### src/rtl/fpu_arb_pkg.sv
// Shared types for the FP add/sub arbiter: owner and opcode encodings,
// the tag-slot payload carried beside the FP pipe, and operand formatting.
package fpu_arb_pkg;

    localparam int unsigned TAG_W_DFLT = 5;

    typedef enum logic {
        OWN_A = 1'b0,
        OWN_B = 1'b1
    } owner_e;

    typedef enum logic {
        OP_ADD = 1'b0,
        OP_SUB = 1'b1
    } op_e;

    typedef struct packed {
        logic                  vld;
        owner_e                owner;
        logic [TAG_W_DFLT-1:0] tag;
    } issue_tag_t;

    // The attached unit computes x1 - x2, so an add is issued with x2 negated.
    function automatic logic [31:0] fmt_x2(input op_e op, input logic [31:0] x2);
        return {x2[31] ^ (op == OP_ADD), x2[30:0]};
    endfunction

endpackage

### src/rtl/fpu_tag_delay.sv
// Fixed-depth shift register carrying {vld, owner, tag} alongside the FP pipe.
// Ports: sys_clk, rstn (async active-low), din (slot loaded this cycle),
//        dout (oldest slot, aligned with the FP unit's result).
module fpu_tag_delay
    import fpu_arb_pkg::*;
#(
    parameter int unsigned DEPTH = 4
) (
    input  logic       sys_clk,
    input  logic       rstn,
    input  issue_tag_t din,
    output issue_tag_t dout
);

    issue_tag_t sr [DEPTH];

    // Shifts every cycle; idle cycles insert invalid slots.
    always_ff @(posedge sys_clk or negedge rstn) begin
        if (!rstn) begin
            for (int i = 0; i < DEPTH; i++) begin
                sr[i] <= '0;
            end
        end else begin
            sr[0] <= din;
            for (int i = 1; i < DEPTH; i++) begin
                sr[i] <= sr[i-1];
            end
        end
    end

    assign dout = sr[DEPTH-1];

endmodule

### src/rtl/fpu_addsub_arbiter.sv
// Shares one fixed-latency FP subtract pipe between requesters A and B.
// Round-robin issue, add implemented by negating x2, tags ride a delay line
// and results are routed back to their owner.
// Ports: sys_clk, rstn (async active-low);
//        a_/b_ valid, ready (combinational), op, x1, x2, tag  - request side;
//        a_/b_ rsp_valid, rsp_y, rsp_tag                      - response side;
//        pipe_valid, pipe_x1, pipe_x2 / pipe_out_valid, pipe_y - FP unit;
//        err - sticky result/slot sequencing error.
module fpu_addsub_arbiter
    import fpu_arb_pkg::*;
#(
    parameter int unsigned LAT          = 3,
    parameter int unsigned TAG_W        = TAG_W_DFLT,
    parameter int unsigned MAX_INFLIGHT = 4
) (
    input  logic             sys_clk,
    input  logic             rstn,
    input  logic             a_valid,
    output logic             a_ready,
    input  logic             a_op,
    input  logic [31:0]      a_x1,
    input  logic [31:0]      a_x2,
    input  logic [TAG_W-1:0] a_tag,
    output logic             a_rsp_valid,
    output logic [31:0]      a_rsp_y,
    output logic [TAG_W-1:0] a_rsp_tag,
    input  logic             b_valid,
    output logic             b_ready,
    input  logic             b_op,
    input  logic [31:0]      b_x1,
    input  logic [31:0]      b_x2,
    input  logic [TAG_W-1:0] b_tag,
    output logic             b_rsp_valid,
    output logic [31:0]      b_rsp_y,
    output logic [TAG_W-1:0] b_rsp_tag,
    output logic             pipe_valid,
    output logic [31:0]      pipe_x1,
    output logic [31:0]      pipe_x2,
    input  logic             pipe_out_valid,
    input  logic [31:0]      pipe_y,
    output logic             err
);

    localparam int unsigned CNT_W = $clog2(MAX_INFLIGHT + 1);
    localparam int unsigned DEPTH = LAT + 1;

    logic [CNT_W-1:0] cnt_a;
    logic [CNT_W-1:0] cnt_b;
    owner_e           last_grant;
    logic             elig_a;
    logic             elig_b;
    logic             accept;
    logic             seq_err;
    logic             dec_a;
    logic             dec_b;
    issue_tag_t       slot_in;
    issue_tag_t       slot_out;

    // Arbitration: a lone eligible requester wins; on contention the one not
    // granted last time wins.
    assign elig_a  = a_valid && (cnt_a < CNT_W'(MAX_INFLIGHT));
    assign elig_b  = b_valid && (cnt_b < CNT_W'(MAX_INFLIGHT));
    assign a_ready = elig_a && (!elig_b || (last_grant == OWN_B));
    assign b_ready = elig_b && (!elig_a || (last_grant == OWN_A));
    assign accept  = a_ready || b_ready;

    // Slot entered into the delay line in step with pipe_valid.
    always_comb begin
        slot_in       = '0;
        slot_in.vld   = accept;
        slot_in.owner = b_ready ? OWN_B : OWN_A;
        slot_in.tag   = b_ready ? TAG_W_DFLT'(b_tag) : TAG_W_DFLT'(a_tag);
    end

    fpu_tag_delay #(
        .DEPTH (DEPTH)
    ) u_tag_delay (
        .sys_clk (sys_clk),
        .rstn    (rstn),
        .din     (slot_in),
        .dout    (slot_out)
    );

    // Result and slot must arrive together; any disagreement is a sequencing
    // error and suppresses the response and counter decrement.
    assign seq_err = pipe_out_valid != slot_out.vld;
    assign dec_a   = pipe_out_valid && slot_out.vld && (slot_out.owner == OWN_A);
    assign dec_b   = pipe_out_valid && slot_out.vld && (slot_out.owner == OWN_B);

    // Issue registers, grant pointer and sticky error.
    always_ff @(posedge sys_clk or negedge rstn) begin
        if (!rstn) begin
            pipe_valid <= 1'b0;
            pipe_x1    <= '0;
            pipe_x2    <= '0;
            last_grant <= OWN_B;
            err        <= 1'b0;
        end else begin
            pipe_valid <= accept;
            if (accept) begin
                pipe_x1    <= b_ready ? b_x1 : a_x1;
                pipe_x2    <= b_ready ? fmt_x2(op_e'(b_op), b_x2) : fmt_x2(op_e'(a_op), a_x2);
                last_grant <= b_ready ? OWN_B : OWN_A;
            end
            if (seq_err) begin
                err <= 1'b1;
            end
        end
    end

    // Outstanding counters; simultaneous inc and dec cancel.
    always_ff @(posedge sys_clk or negedge rstn) begin
        if (!rstn) begin
            cnt_a <= '0;
            cnt_b <= '0;
        end else begin
            case ({a_ready, dec_a})
                2'b10:   cnt_a <= cnt_a + CNT_W'(1);
                2'b01:   cnt_a <= cnt_a - CNT_W'(1);
                default: cnt_a <= cnt_a;
            endcase
            case ({b_ready, dec_b})
                2'b10:   cnt_b <= cnt_b + CNT_W'(1);
                2'b01:   cnt_b <= cnt_b - CNT_W'(1);
                default: cnt_b <= cnt_b;
            endcase
        end
    end

    // Response registers: valid pulses one cycle, data holds between results.
    always_ff @(posedge sys_clk or negedge rstn) begin
        if (!rstn) begin
            a_rsp_valid <= 1'b0;
            a_rsp_y     <= '0;
            a_rsp_tag   <= '0;
            b_rsp_valid <= 1'b0;
            b_rsp_y     <= '0;
            b_rsp_tag   <= '0;
        end else begin
            a_rsp_valid <= dec_a;
            b_rsp_valid <= dec_b;
            if (dec_a) begin
                a_rsp_y   <= pipe_y;
                a_rsp_tag <= TAG_W'(slot_out.tag);
            end
            if (dec_b) begin
                b_rsp_y   <= pipe_y;
                b_rsp_tag <= TAG_W'(slot_out.tag);
            end
        end
    end

endmodule
### config.mk
export PLATFORM = asap7
export DESIGN_NAME = fpu_addsub_arbiter
export DESIGN_NICKNAME = d
export VERILOG_FILES = /design/src/rtl/fpu_arb_pkg.sv /design/src/rtl/fpu_tag_delay.sv /design/src/rtl/fpu_addsub_arbiter.sv
export SDC_FILE = /design/constraint.sdc
export NUM_CORES = 1
export LEC_CHECK = 0
export BUFFER_PORTS_ARGS = -buffer_cell BUFx2_ASAP7_75t_R
export CAP_MARGIN = 15
export CORE_MARGIN = 1
export CORE_UTILIZATION = 54
export CORNER = BC
export DETAILED_ROUTE_END_ITERATION = 10
export PLACE_DENSITY = 0.95
export SLEW_MARGIN = 20
export SYNTH_ARGS = -nofsm -noshare
export SYNTH_HDL_FRONTEND = slang
export SYNTH_SLANG_ARGS = --single-unit
### constraint.sdc
# times in ps, capacitances in fF
create_clock -name sys_clk -period 445 [get_ports sys_clk]
set_input_delay 111.25 -clock sys_clk [delete_from_list [all_inputs] [get_ports sys_clk]]
set_output_delay 111.25 -clock sys_clk [all_outputs]
set_load 1 [all_outputs]
==> summary.md, run 1 <==
| Metric | Value |
|---|---|
| Count of final setup violators | 0 |
| Post-synthesis cell area | 106.8 um2 |
| Worst r2r src | u_tag_delay.dout[6] |
| Sequential area share after synthesis | 62.50% |
| Crit path kind | in -> out |
| Worst Path Max Fanout | 10 |
| Asr flop ratio synth | 100.0% |
| Layout Nets | 1303 |
| Max Slew Vio Count | 0 |
| Reg clk slew, reported paths | between 10 and 15 ps |
| Rel. slew slack | 42.17% |
| N_diodes | 0 |
| Post-DP HPWL | roughly 2000 um |
| Crit path from | a_valid |
| Post-route design area | 143.3 um2 |
| Reg2Reg Depth | 5 |
| DRC | 0 |
| Routed WL | 2573 um |
| Largest net degree at the start of global routing | 74 |
| Cell taking the most area after synthesis | DFFASRHQNx1 |
| TritonCTS Sinks | 176 |
| Warnings from Yosys | 1 |
| RSZ-0062 raised after global routing | no |
| Final core utilization | 74.43% |
| Hold_ws | 28.12 ps |
| GP Congestion | 0.6258 |
| Row count | between 50 and 60 |
| Leak Pwr | roughly 62 nW |
| Initial Util | 55.43% |
| Crit end category | primary output |
| CP arrival | 194 ps |
| Fin Setup TNS | 0 ps |
| # hold bufs at CTS | 0 |
| Top cells by count, synth | DFFASRHQNx1, INVx1, AND2x2 |
| Worst-Margin Slew | 185.1 ps |
| PortBufs | 320 |
| Fin cells | 1239 |
| Max clock buf depth | 2 |
| Hold Path Sink | u_tag_delay.sr[12] |
| Syn avg cell area | about 0.17 um2 |
| Die area | 257.9 um2 |
| Number of buffers created by CTS | 17 |
| Synth Flop Type | DFFASRHQNx1 |
| First-pass GRT wire length | 4016 um |
| Yosys top cell area share | 62.50% |
| Hold Path Depth | 1 |
| Pwr dens | 14870 nW/um2 |
| GRT Util Overall | between 10 and 15% |
| Clock latency on the worst-skew pair | 62 ps |
| I/O Pins | roughly 320 |
| Final Total Pwr | ~2.1 mW |
| Flops & latches, synth | 176 |
| Pre-CTS setup slack | 95.32 ps |
| Clock Skew | 3.691 ps |
| Vias per inst | 6.524 |
| Startpoint types | primary input |
| Cell count after synthesis | about 640 |
| Post-DRT Antenna Nets | 0 |
| Peak supply drop | 0.004181 V |
| Min-delay worst type | reg -> reg |
| Synth area leaders | DFFASRHQNx1, AO222x2, INVx1 |
| Unique masters post-synth | 28 |
| Vias in the first global route | 7878 |
| Most common cell in the netlist | DFFASRHQNx1 |
| Placed Area | 138.2 um2 |
| Max frequency | 3274 MHz |
| Setup slack after layout | 139.5 ps |
| Final hold violation count | 0 |
| DR vias | 8083 |
| Initial drt markers | 299 |
| Critical R2R Capture | cnt_b[2] |
| Drt pass-1 iters | 4 |
| Core box area | approximately 190 um2 |
| Setup slack, reg-to-reg | between 150 and 200 ps |
| Tmin final | 305.5 ps |
| DIE HEIGHT | 16.06 um |
| Postcts setup bufs | 0 |
| Routed length per instance | 2.077 um |
| Max cap viols | 0 |
| Gr ovfl total | 0 |
| Layout cell share with drive strength beyond 1 | between 40% and 50% |
| Min-delay src | u_tag_delay.sr[19] |
| Worst EP required | 334 ps |
| Die span in x | 16.06 um |
| Root buf cell | BUFx4 |
| H-Tree Depth | 4 |
| TritonCTS clock tree | built |
| Synthesis-to-finish area growth | 34.27% |
| Status | finished clean |
| Placed instance count | 1208 |
| Fin crit share | 68.64% |
| Post-cts sizing count | 0 |
layout by cell type, fill, tap and decap left out, types with 2 or more instances in the layout:
cell type	n
XNOR2x2	7
AND2x2	71
AO21x1	69
INVx4	2
AO222x2	63
BUFx3	6
AO21x2	5
INVx3	5
DFFASRHQNx1	176
BUFx8	3
INVx2	2
XNOR2x1	2
INVx1	168
BUFx10	16
TIEHIx1	176
NAND2x1	12
BUFx2	322
AND3x1	4
NOR2x1	3
OA21x2	11
power breakdown:
part           internal [mW]  leakage [nW]  switching, mW
clock network          0.275          4.48          0.219
logic                  0.412          37.6          0.365
registers              0.797          20.1         0.0635
state kept, by name, indices dropped and copies added, names as in the netlist:
signal	cells
cnt_a	3
b_rsp_tag	5
last_grant	1
a_rsp_valid	1
a_rsp_y	32
pipe_x2	32
b_rsp_valid	1
cnt_b	3
u_tag_delay.sr	21
u_tag_delay.dout	7
b_rsp_y	32
a_rsp_tag	5
pipe_x1	32
err	1
how the worst max path moves through the flow:
| stage | to | slack, ps | depth (start not counted) |
|---|---|---|---|
| after floorplan | b_ready | 146 | 4 |
| after global placement | cnt_b[2] | 99 | 7 |
| after detailed placement | cnt_b[2] | 95 | 7 |
| after CTS | b_ready | 139 | 5 |
| after global routing | b_ready | 133 | 4 |
| final | b_ready | 140 | 5 |
kinds of logic (layout without fill, tap and decap cells):
logic type	after synthesis	after routing	synth area share, %
other	1	176	0.04097
AOI/OAI and AO/OA	151	151	17.86
adders and majority gates	1	1	0.1912
buffers and inverters	209	529	10.09
xor gates and xnor gates	10	10	1.530
DFF	176	176	62.50
and+or+nand+nor	94	94	7.785
layer usage:
metal / routed length, um / global-route usage [%]
M4: 557 / 8.780
M5: 129 / 3.939
M3: 1152 / 22.29
M6: 0 / 0
M7: 0 / 0
M2: 733 / 25.26
area by class of cell:
type	instances	area, um2
Tie cell	176	7.698
Timing Repair Buffer	326	23.93
Clock inverter	7	0.8311
Tap cell	102	2.974
Clock buffer	24	4.345
Sequential cell	176	66.72
Fill cell	835	49.25
Multi-Input combinational cell	256	29.22
Inverter	172	7.625
critical path, cell delays in order:
cell     delay [ps]
BUFx2            15
NAND2x2           9
OAI21x1          33
INVx4             8
BUFx2            15
Power figures use the tool's default switching activity.
==> run 2: changes to the inputs <==
- CORE_UTILIZATION: 54 -> 51
- PLACE_DENSITY: 0.95 -> 0.91
- clock period: 445 -> 300 ps (I/O delays scaled with it)
==> run 2 against run 1 <==
Compared with the run above:
- combinational power rose by 48%
- total power rose by 48%
- cell count rose by 0.73%
- design area rose by 0.33%
- sequential share of layout area fell by 0.15 points
- sequential power rose by 49%
- die area rose by 5.1%
- core utilization fell by 4.7 points
- clock power rose by 48%
- setup slack got worse by 100 ps
- largest power group unchanged
==> summary.md, run 2 (synthesis gave the netlist of run 1 again) <==
| Metric | Value |
|---|---|
| Drt pass-1 iters | 3 |
| Reg clk slew, reported paths | 13 ps |
| Max frequency | 3785 MHz |
| Max Slew Vio Count | 0 |
| Die span in x | approximately 16 um |
| Worst-Margin Slew | about 130 ps |
| GP Congestion | roughly 0.6 |
| Routed WL | 2543 um |
| Placed instance count | 1217 |
| Post-DP HPWL | about 2000 um |
| Crit end category | primary output |
| Seq pwr share | 40.4% |
| Fin Setup TNS | 0 ps |
| DIE HEIGHT | 16.47 um |
| Min-delay worst type | in -> async |
| Peak supply drop | about 0.0062 V |
| Row count | 53 |
| Clock Skew | between 4 and 5 ps |
| Layout Nets | approximately 1300 |
| Largest net degree at the start of global routing | between 60 and 70 |
| TritonCTS Sinks | 176 |
| Max cap viols | 0 |
| Vias in the first global route | between 7000 and 8000 |
| Internal power | 2.197 mW |
| Sw Share | 30.40% |
| Gr ovfl total | 0 |
| Postcts setup bufs | 0 |
| Final hold violation count | 0 |
| Post-DRT Antenna Nets | 0 |
| Worst EP required | approximately 230 ps |
| Clock latency on the worst-skew pair | roughly 62 ps |
| First-pass GRT wire length | 3887 um |
| Rel. slew slack | 58.22% |
| Tmin final | 264.2 ps |
| Status | finished clean |
| Crit path from | cnt_a[2] |
| Fill count | approximately 950 |
| Initial Util | 51.74% |
| Pwr dens | 21950 nW/um2 |
| # hold bufs at CTS | 0 |
| RSZ-0062 raised after global routing | no |
| Max clock buf depth | 2 |
| CP arrival | 189 ps |
| Comb power frac | between 30% and 40% |
| Die area | 271.2 um2 |
| Area of the multi-input gates | about 29 um2 |
| Reg2Reg Depth | 5 |
| Crit path kind | reg -> out |
| Leak Pwr | 62.94 nW |
| Fin cells | 1248 |
| Core box area | 206.3 um2 |
| Most frequent cells in the layout | BUFx2, DFFASRHQNx1, TIEHIx1 |
| TritonCTS clock tree | built |
| Initial drt markers | 248 |
| Worst Path Max Fanout | 17 |
| Most common cell after layout, fill and taps aside | BUFx2 |
| Count of final setup violators | 0 |
| Startpoint types | flip-flop |
| Number of buffers created by CTS | 17 |
| Post-route design area | 143.8 um2 |
| Clk pwr share | 23.1% |
| GRT Util Overall | about 11% |
| Post-cts sizing count | 0 |
| N_diodes | 0 |
| Vias per inst | 6.463 |
| H-Tree Depth | 4 |
| Layout cell share with drive strength beyond 1 | 46.06% |
| I/O Pins | 321 |
| Routed length per instance | about 2 um |
| DRC | 0 |
| Worst r2r src | cnt_b[2] |
| Root buf cell | BUFx4 |
| FF/Latch Area | 66.72 um2 |
| Fin crit share | between 80% and 90% |
| Switching power | 959.8 uW |
| DR vias | 8066 |
| Synthesis-to-finish area growth | 34.70% |
| Placed Area | around 140 um2 |
| PortBufs | 320 |
## run 2: cell count changes in the layout (fill, tap and decap cells not counted)
cell          previous run  this run
INVx5                    1         3
BUFx3                    6         8
BUFx8                    3         1
BUFx12                   1         2
BUFx2                  322       323
BUFx6f                   1         4
INVx3                    5         4
CKINVDCx6p67             1         0
## run 2: power groups by stage
stage | Combinational, mW | Clock, mW | Sequential, mW
floorplan | 0.710 | 0 | 1.28
detailed placement | 1.15 | 0 | 1.29
global placement | 1.13 | 0 | 1.29
global route | 1.20 | 0.759 | 1.29
CTS | 1.15 | 0.736 | 1.28
finish | 1.15 | 0.730 | 1.28
## run 2: critical path: stages (launching register included)
cell and delay, ps:
DFFASRHQNx1 58, NAND2x2 19, OAI21x1 15, INVx4 17
BUFx2 18
## run 2: final timing paths
kind	endpoint	slack (ps)
max	b_ready	36
min	b_rsp_tag[4]	21
max reg2reg	pipe_x2[19]	75
min reg2reg	u_tag_delay.dout[5]	28
max in group asynchronous	last_grant	179
min in group sys_clk	pipe_x1[0]	27
## run 2: layout make-up
type | count | share of cell area (%)
timing repair buffer | 331 | 17.06
tap | 106 | 2.149
tie | 176 | 5.353
inverter | 172 | 5.303
clock buffer | 24 | 2.991
multi-input combinational | 256 | 20.32
clock inverter | 7 | 0.4258
sequential | 176 | 46.40
## run 2: metrics by stage
step           hold slack (ps)  utilization (%)  total power [mW]  setup WS, ps
2_1_floorplan            30.83                -             1.990         45.91
3_3_place_gp             30.93            67.32             2.416         56.16
3_5_place_dp             31.10            67.32             2.438         54.47
4_1_cts                  21.47            69.70             3.163         34.71
5_1_grt                  17.59            69.70             3.246         26.76
6_report                 20.64            69.70             3.157         35.77
## run 2: routing by layer
| layer | track usage [%] | share of wire, % | vias up | wire [um] |
|---|---|---|---|---|
| M1 | - | - | 2870 | - |
| M2 | 23.18 | 29 | 4223 | 731 |
| M3 | 21.06 | 44 | 833 | 1121 |
| M4 | 8.843 | 22 | 138 | 551 |
| M5 | 4.013 | 5.3 | 2 | 135 |
| M6 | 0 | 0.079 | 0 | 2 |
| M7 | 0 | 0 | - | 0 |
==> run 3: changes to the inputs <==
- CORE_UTILIZATION: 51 -> 52
- CTS_BUF_LIST: not set -> BUFx4_ASAP7_75t_R
- PLACE_DENSITY: 0.91 -> 0.92
==> run 3 against run 2 <==
Compared with the run above:
- maximum frequency shrank 1.1%
- register-to-register slack gained 14 ps
- non-clock buffer count is the same
- via count shrank 0.20%
- wire length grew 0.43%
- critical path depth is the same
- combinational power is essentially flat
- die area shrank 1.7%
- sequential power is essentially flat
- hold slack gained 0.95 ps
- global-route usage grew 0.33 points
- sequential cell count is the same
- critical endpoint unchanged
==> summary.md, run 3 (synthesis gave the netlist of run 1 again) <==
| Metric | Value |
|---|---|
| Final core utilization | 71.13% |
| PortBufs | 320 |
| Leak Pwr | around 60 nW |
| TritonCTS Sinks | 176 |
| Post-DP HPWL | 1989 um |
| Reg clk slew, reported paths | between 20 and 25 ps |
| Max clock buf depth | 2 |
| GP Congestion | 0.6124 |
| Worst Path Max Fanout | 21 |
| Row count | 52 |
| Worst EP required | roughly 230 ps |
| Routed WL | 2554 um |
| Fin Setup TNS | 0 ps |
| # hold bufs at CTS | 0 |
| Initial Util | a little over half |
| Layout cell share with drive strength beyond 1 | 46.06% |
| Final hold violation count | 0 |
| Status | finished clean |
| Crit end category | primary output |
| Worst-Margin Slew | 117.2 ps |
| Reg2Reg Depth | 5 |
| Peak supply drop | between 0.004 and 0.005 V |
| Max Slew Vio Count | 0 |
| Most frequent cells in the layout | BUFx2, DFFASRHQNx1, TIEHIx1 |
| GRT Util Overall | between 10% and 20% |
| RSZ-0062 raised after global routing | no |
| Core box area | 200.2 um2 |
| Crit path kind | reg -> out |
| DR vias | ~8000 |
| Postcts setup bufs | 0 |
| Die area | 266.6 um2 |
| Root buf cell | BUFx4 |
| Max cap viols | 0 |
| Number of buffers created by CTS | 17 |
| N_diodes | 0 |
| Layout Nets | about 1300 |
| H-Tree Depth | 4 |
| DRC | 0 |
| Die span in x | ~16 um |
| Largest net degree at the start of global routing | 74 |
| Pwr dens | between 20000 and 25000 nW/um2 |
| Count of final setup violators | 0 |
| CP arrival | 192 ps |
| Gr ovfl total | 0 |
| Synthesis-to-finish area growth | 33.37% |
| Post-DRT Antenna Nets | 0 |
| TritonCTS clock tree | built |
| Clock latency on the worst-skew pair | 56 ps |
| Vias in the first global route | 7827 |
| Routed length per instance | 2.050 um |
| First-pass GRT wire length | 3970 um |
| Setup slack, reg-to-reg | just under 90 ps |
| Startpoint types | flip-flop |
| Drt pass-1 iters | 6 |
| Fin crit share | a little under 90% |
| I/O Pins | about 320 |
| Initial drt markers | 293 |
| Min-delay worst type | in -> async |
| Max frequency | 3743 MHz |
| Most common cell after layout, fill and taps aside | BUFx2 |
| Post-cts sizing count | 0 |
| Clock Skew | 3.742 ps |
| DIE HEIGHT | 16.33 um |
| Vias per inst | between 6 and 7 |
| Tmin final | 267.2 ps |
| Rel. slew slack | 63.37% |
run 3: changes by cell type in the layout (fill, tap and decap cells not counted), sizes merged:
cell / before / now
BUF: 355 / 348
CKINVDC: 0 / 1
INV: 179 / 185
run 3: area by class of cell:
class | instances | area, um2
Inverter | 172 | 7.625
Tie cell | 176 | 7.698
Sequential cell | 176 | 66.72
Fill cell | 917 | 57.78
Multi-Input combinational cell | 256 | 29.22
Tap cell | 104 | 3.033
Clock inverter | 14 | 1.341
Timing Repair Buffer | 331 | 25.00
Clock buffer | 17 | 1.735
run 3: path summary, 6_finish.rpt:
| check | start | endpoint |
|---|---|---|
| setup / recovery | cnt_a[2] | b_ready |
| max in group asynchronous | rstn | pipe_x1[10] |
| setup reg to reg | cnt_a[2] | pipe_x1[1] |
| min in group sys_clk | u_tag_delay.sr[10] | u_tag_delay.dout[3] |
| hold reg to reg | u_tag_delay.sr[10] | u_tag_delay.dout[3] |
| hold / removal | rstn | b_rsp_valid |
run 3: per-layer routing:
metal	vias up	global-route usage [%]	routed length [um]
M1	2872	-	-
M2	4219	24.30	736
M3	829	21.23	1119
M4	130	8.774	549
M5	0	4.446	148
M6	0	0	0
M7	-	0	0
run 3: critical path: stages (launching register included):
cell and delay [ps]:
DFFASRHQNx1 60, NAND2x2 19, OAI21x1 15, INVx4 18
BUFx2 19
run 3: stage by stage:
stage	hold slack, ps	worst slack [ps]	power, mW	area, um2	std cells
floorplan	30.83	45.91	1.990	114.4	817
global placement	30.98	66.72	2.417	139.3	1215
detailed placement	31.13	63.58	2.438	139.3	1215
CTS	26.37	33.79	2.903	142.4	1246
global route	20.90	23.75	2.988	142.4	1246
finish	21.59	32.80	2.898	142.4	1246
run 3: power by group:
| part | switching, mW | leakage [nW] | internal, mW |
|---|---|---|---|
| logic | 0.535 | 39.0 | 0.613 |
| registers | 0.0942 | 20.1 | 1.17 |
| clock network | 0.319 | 2.09 | 0.162 |
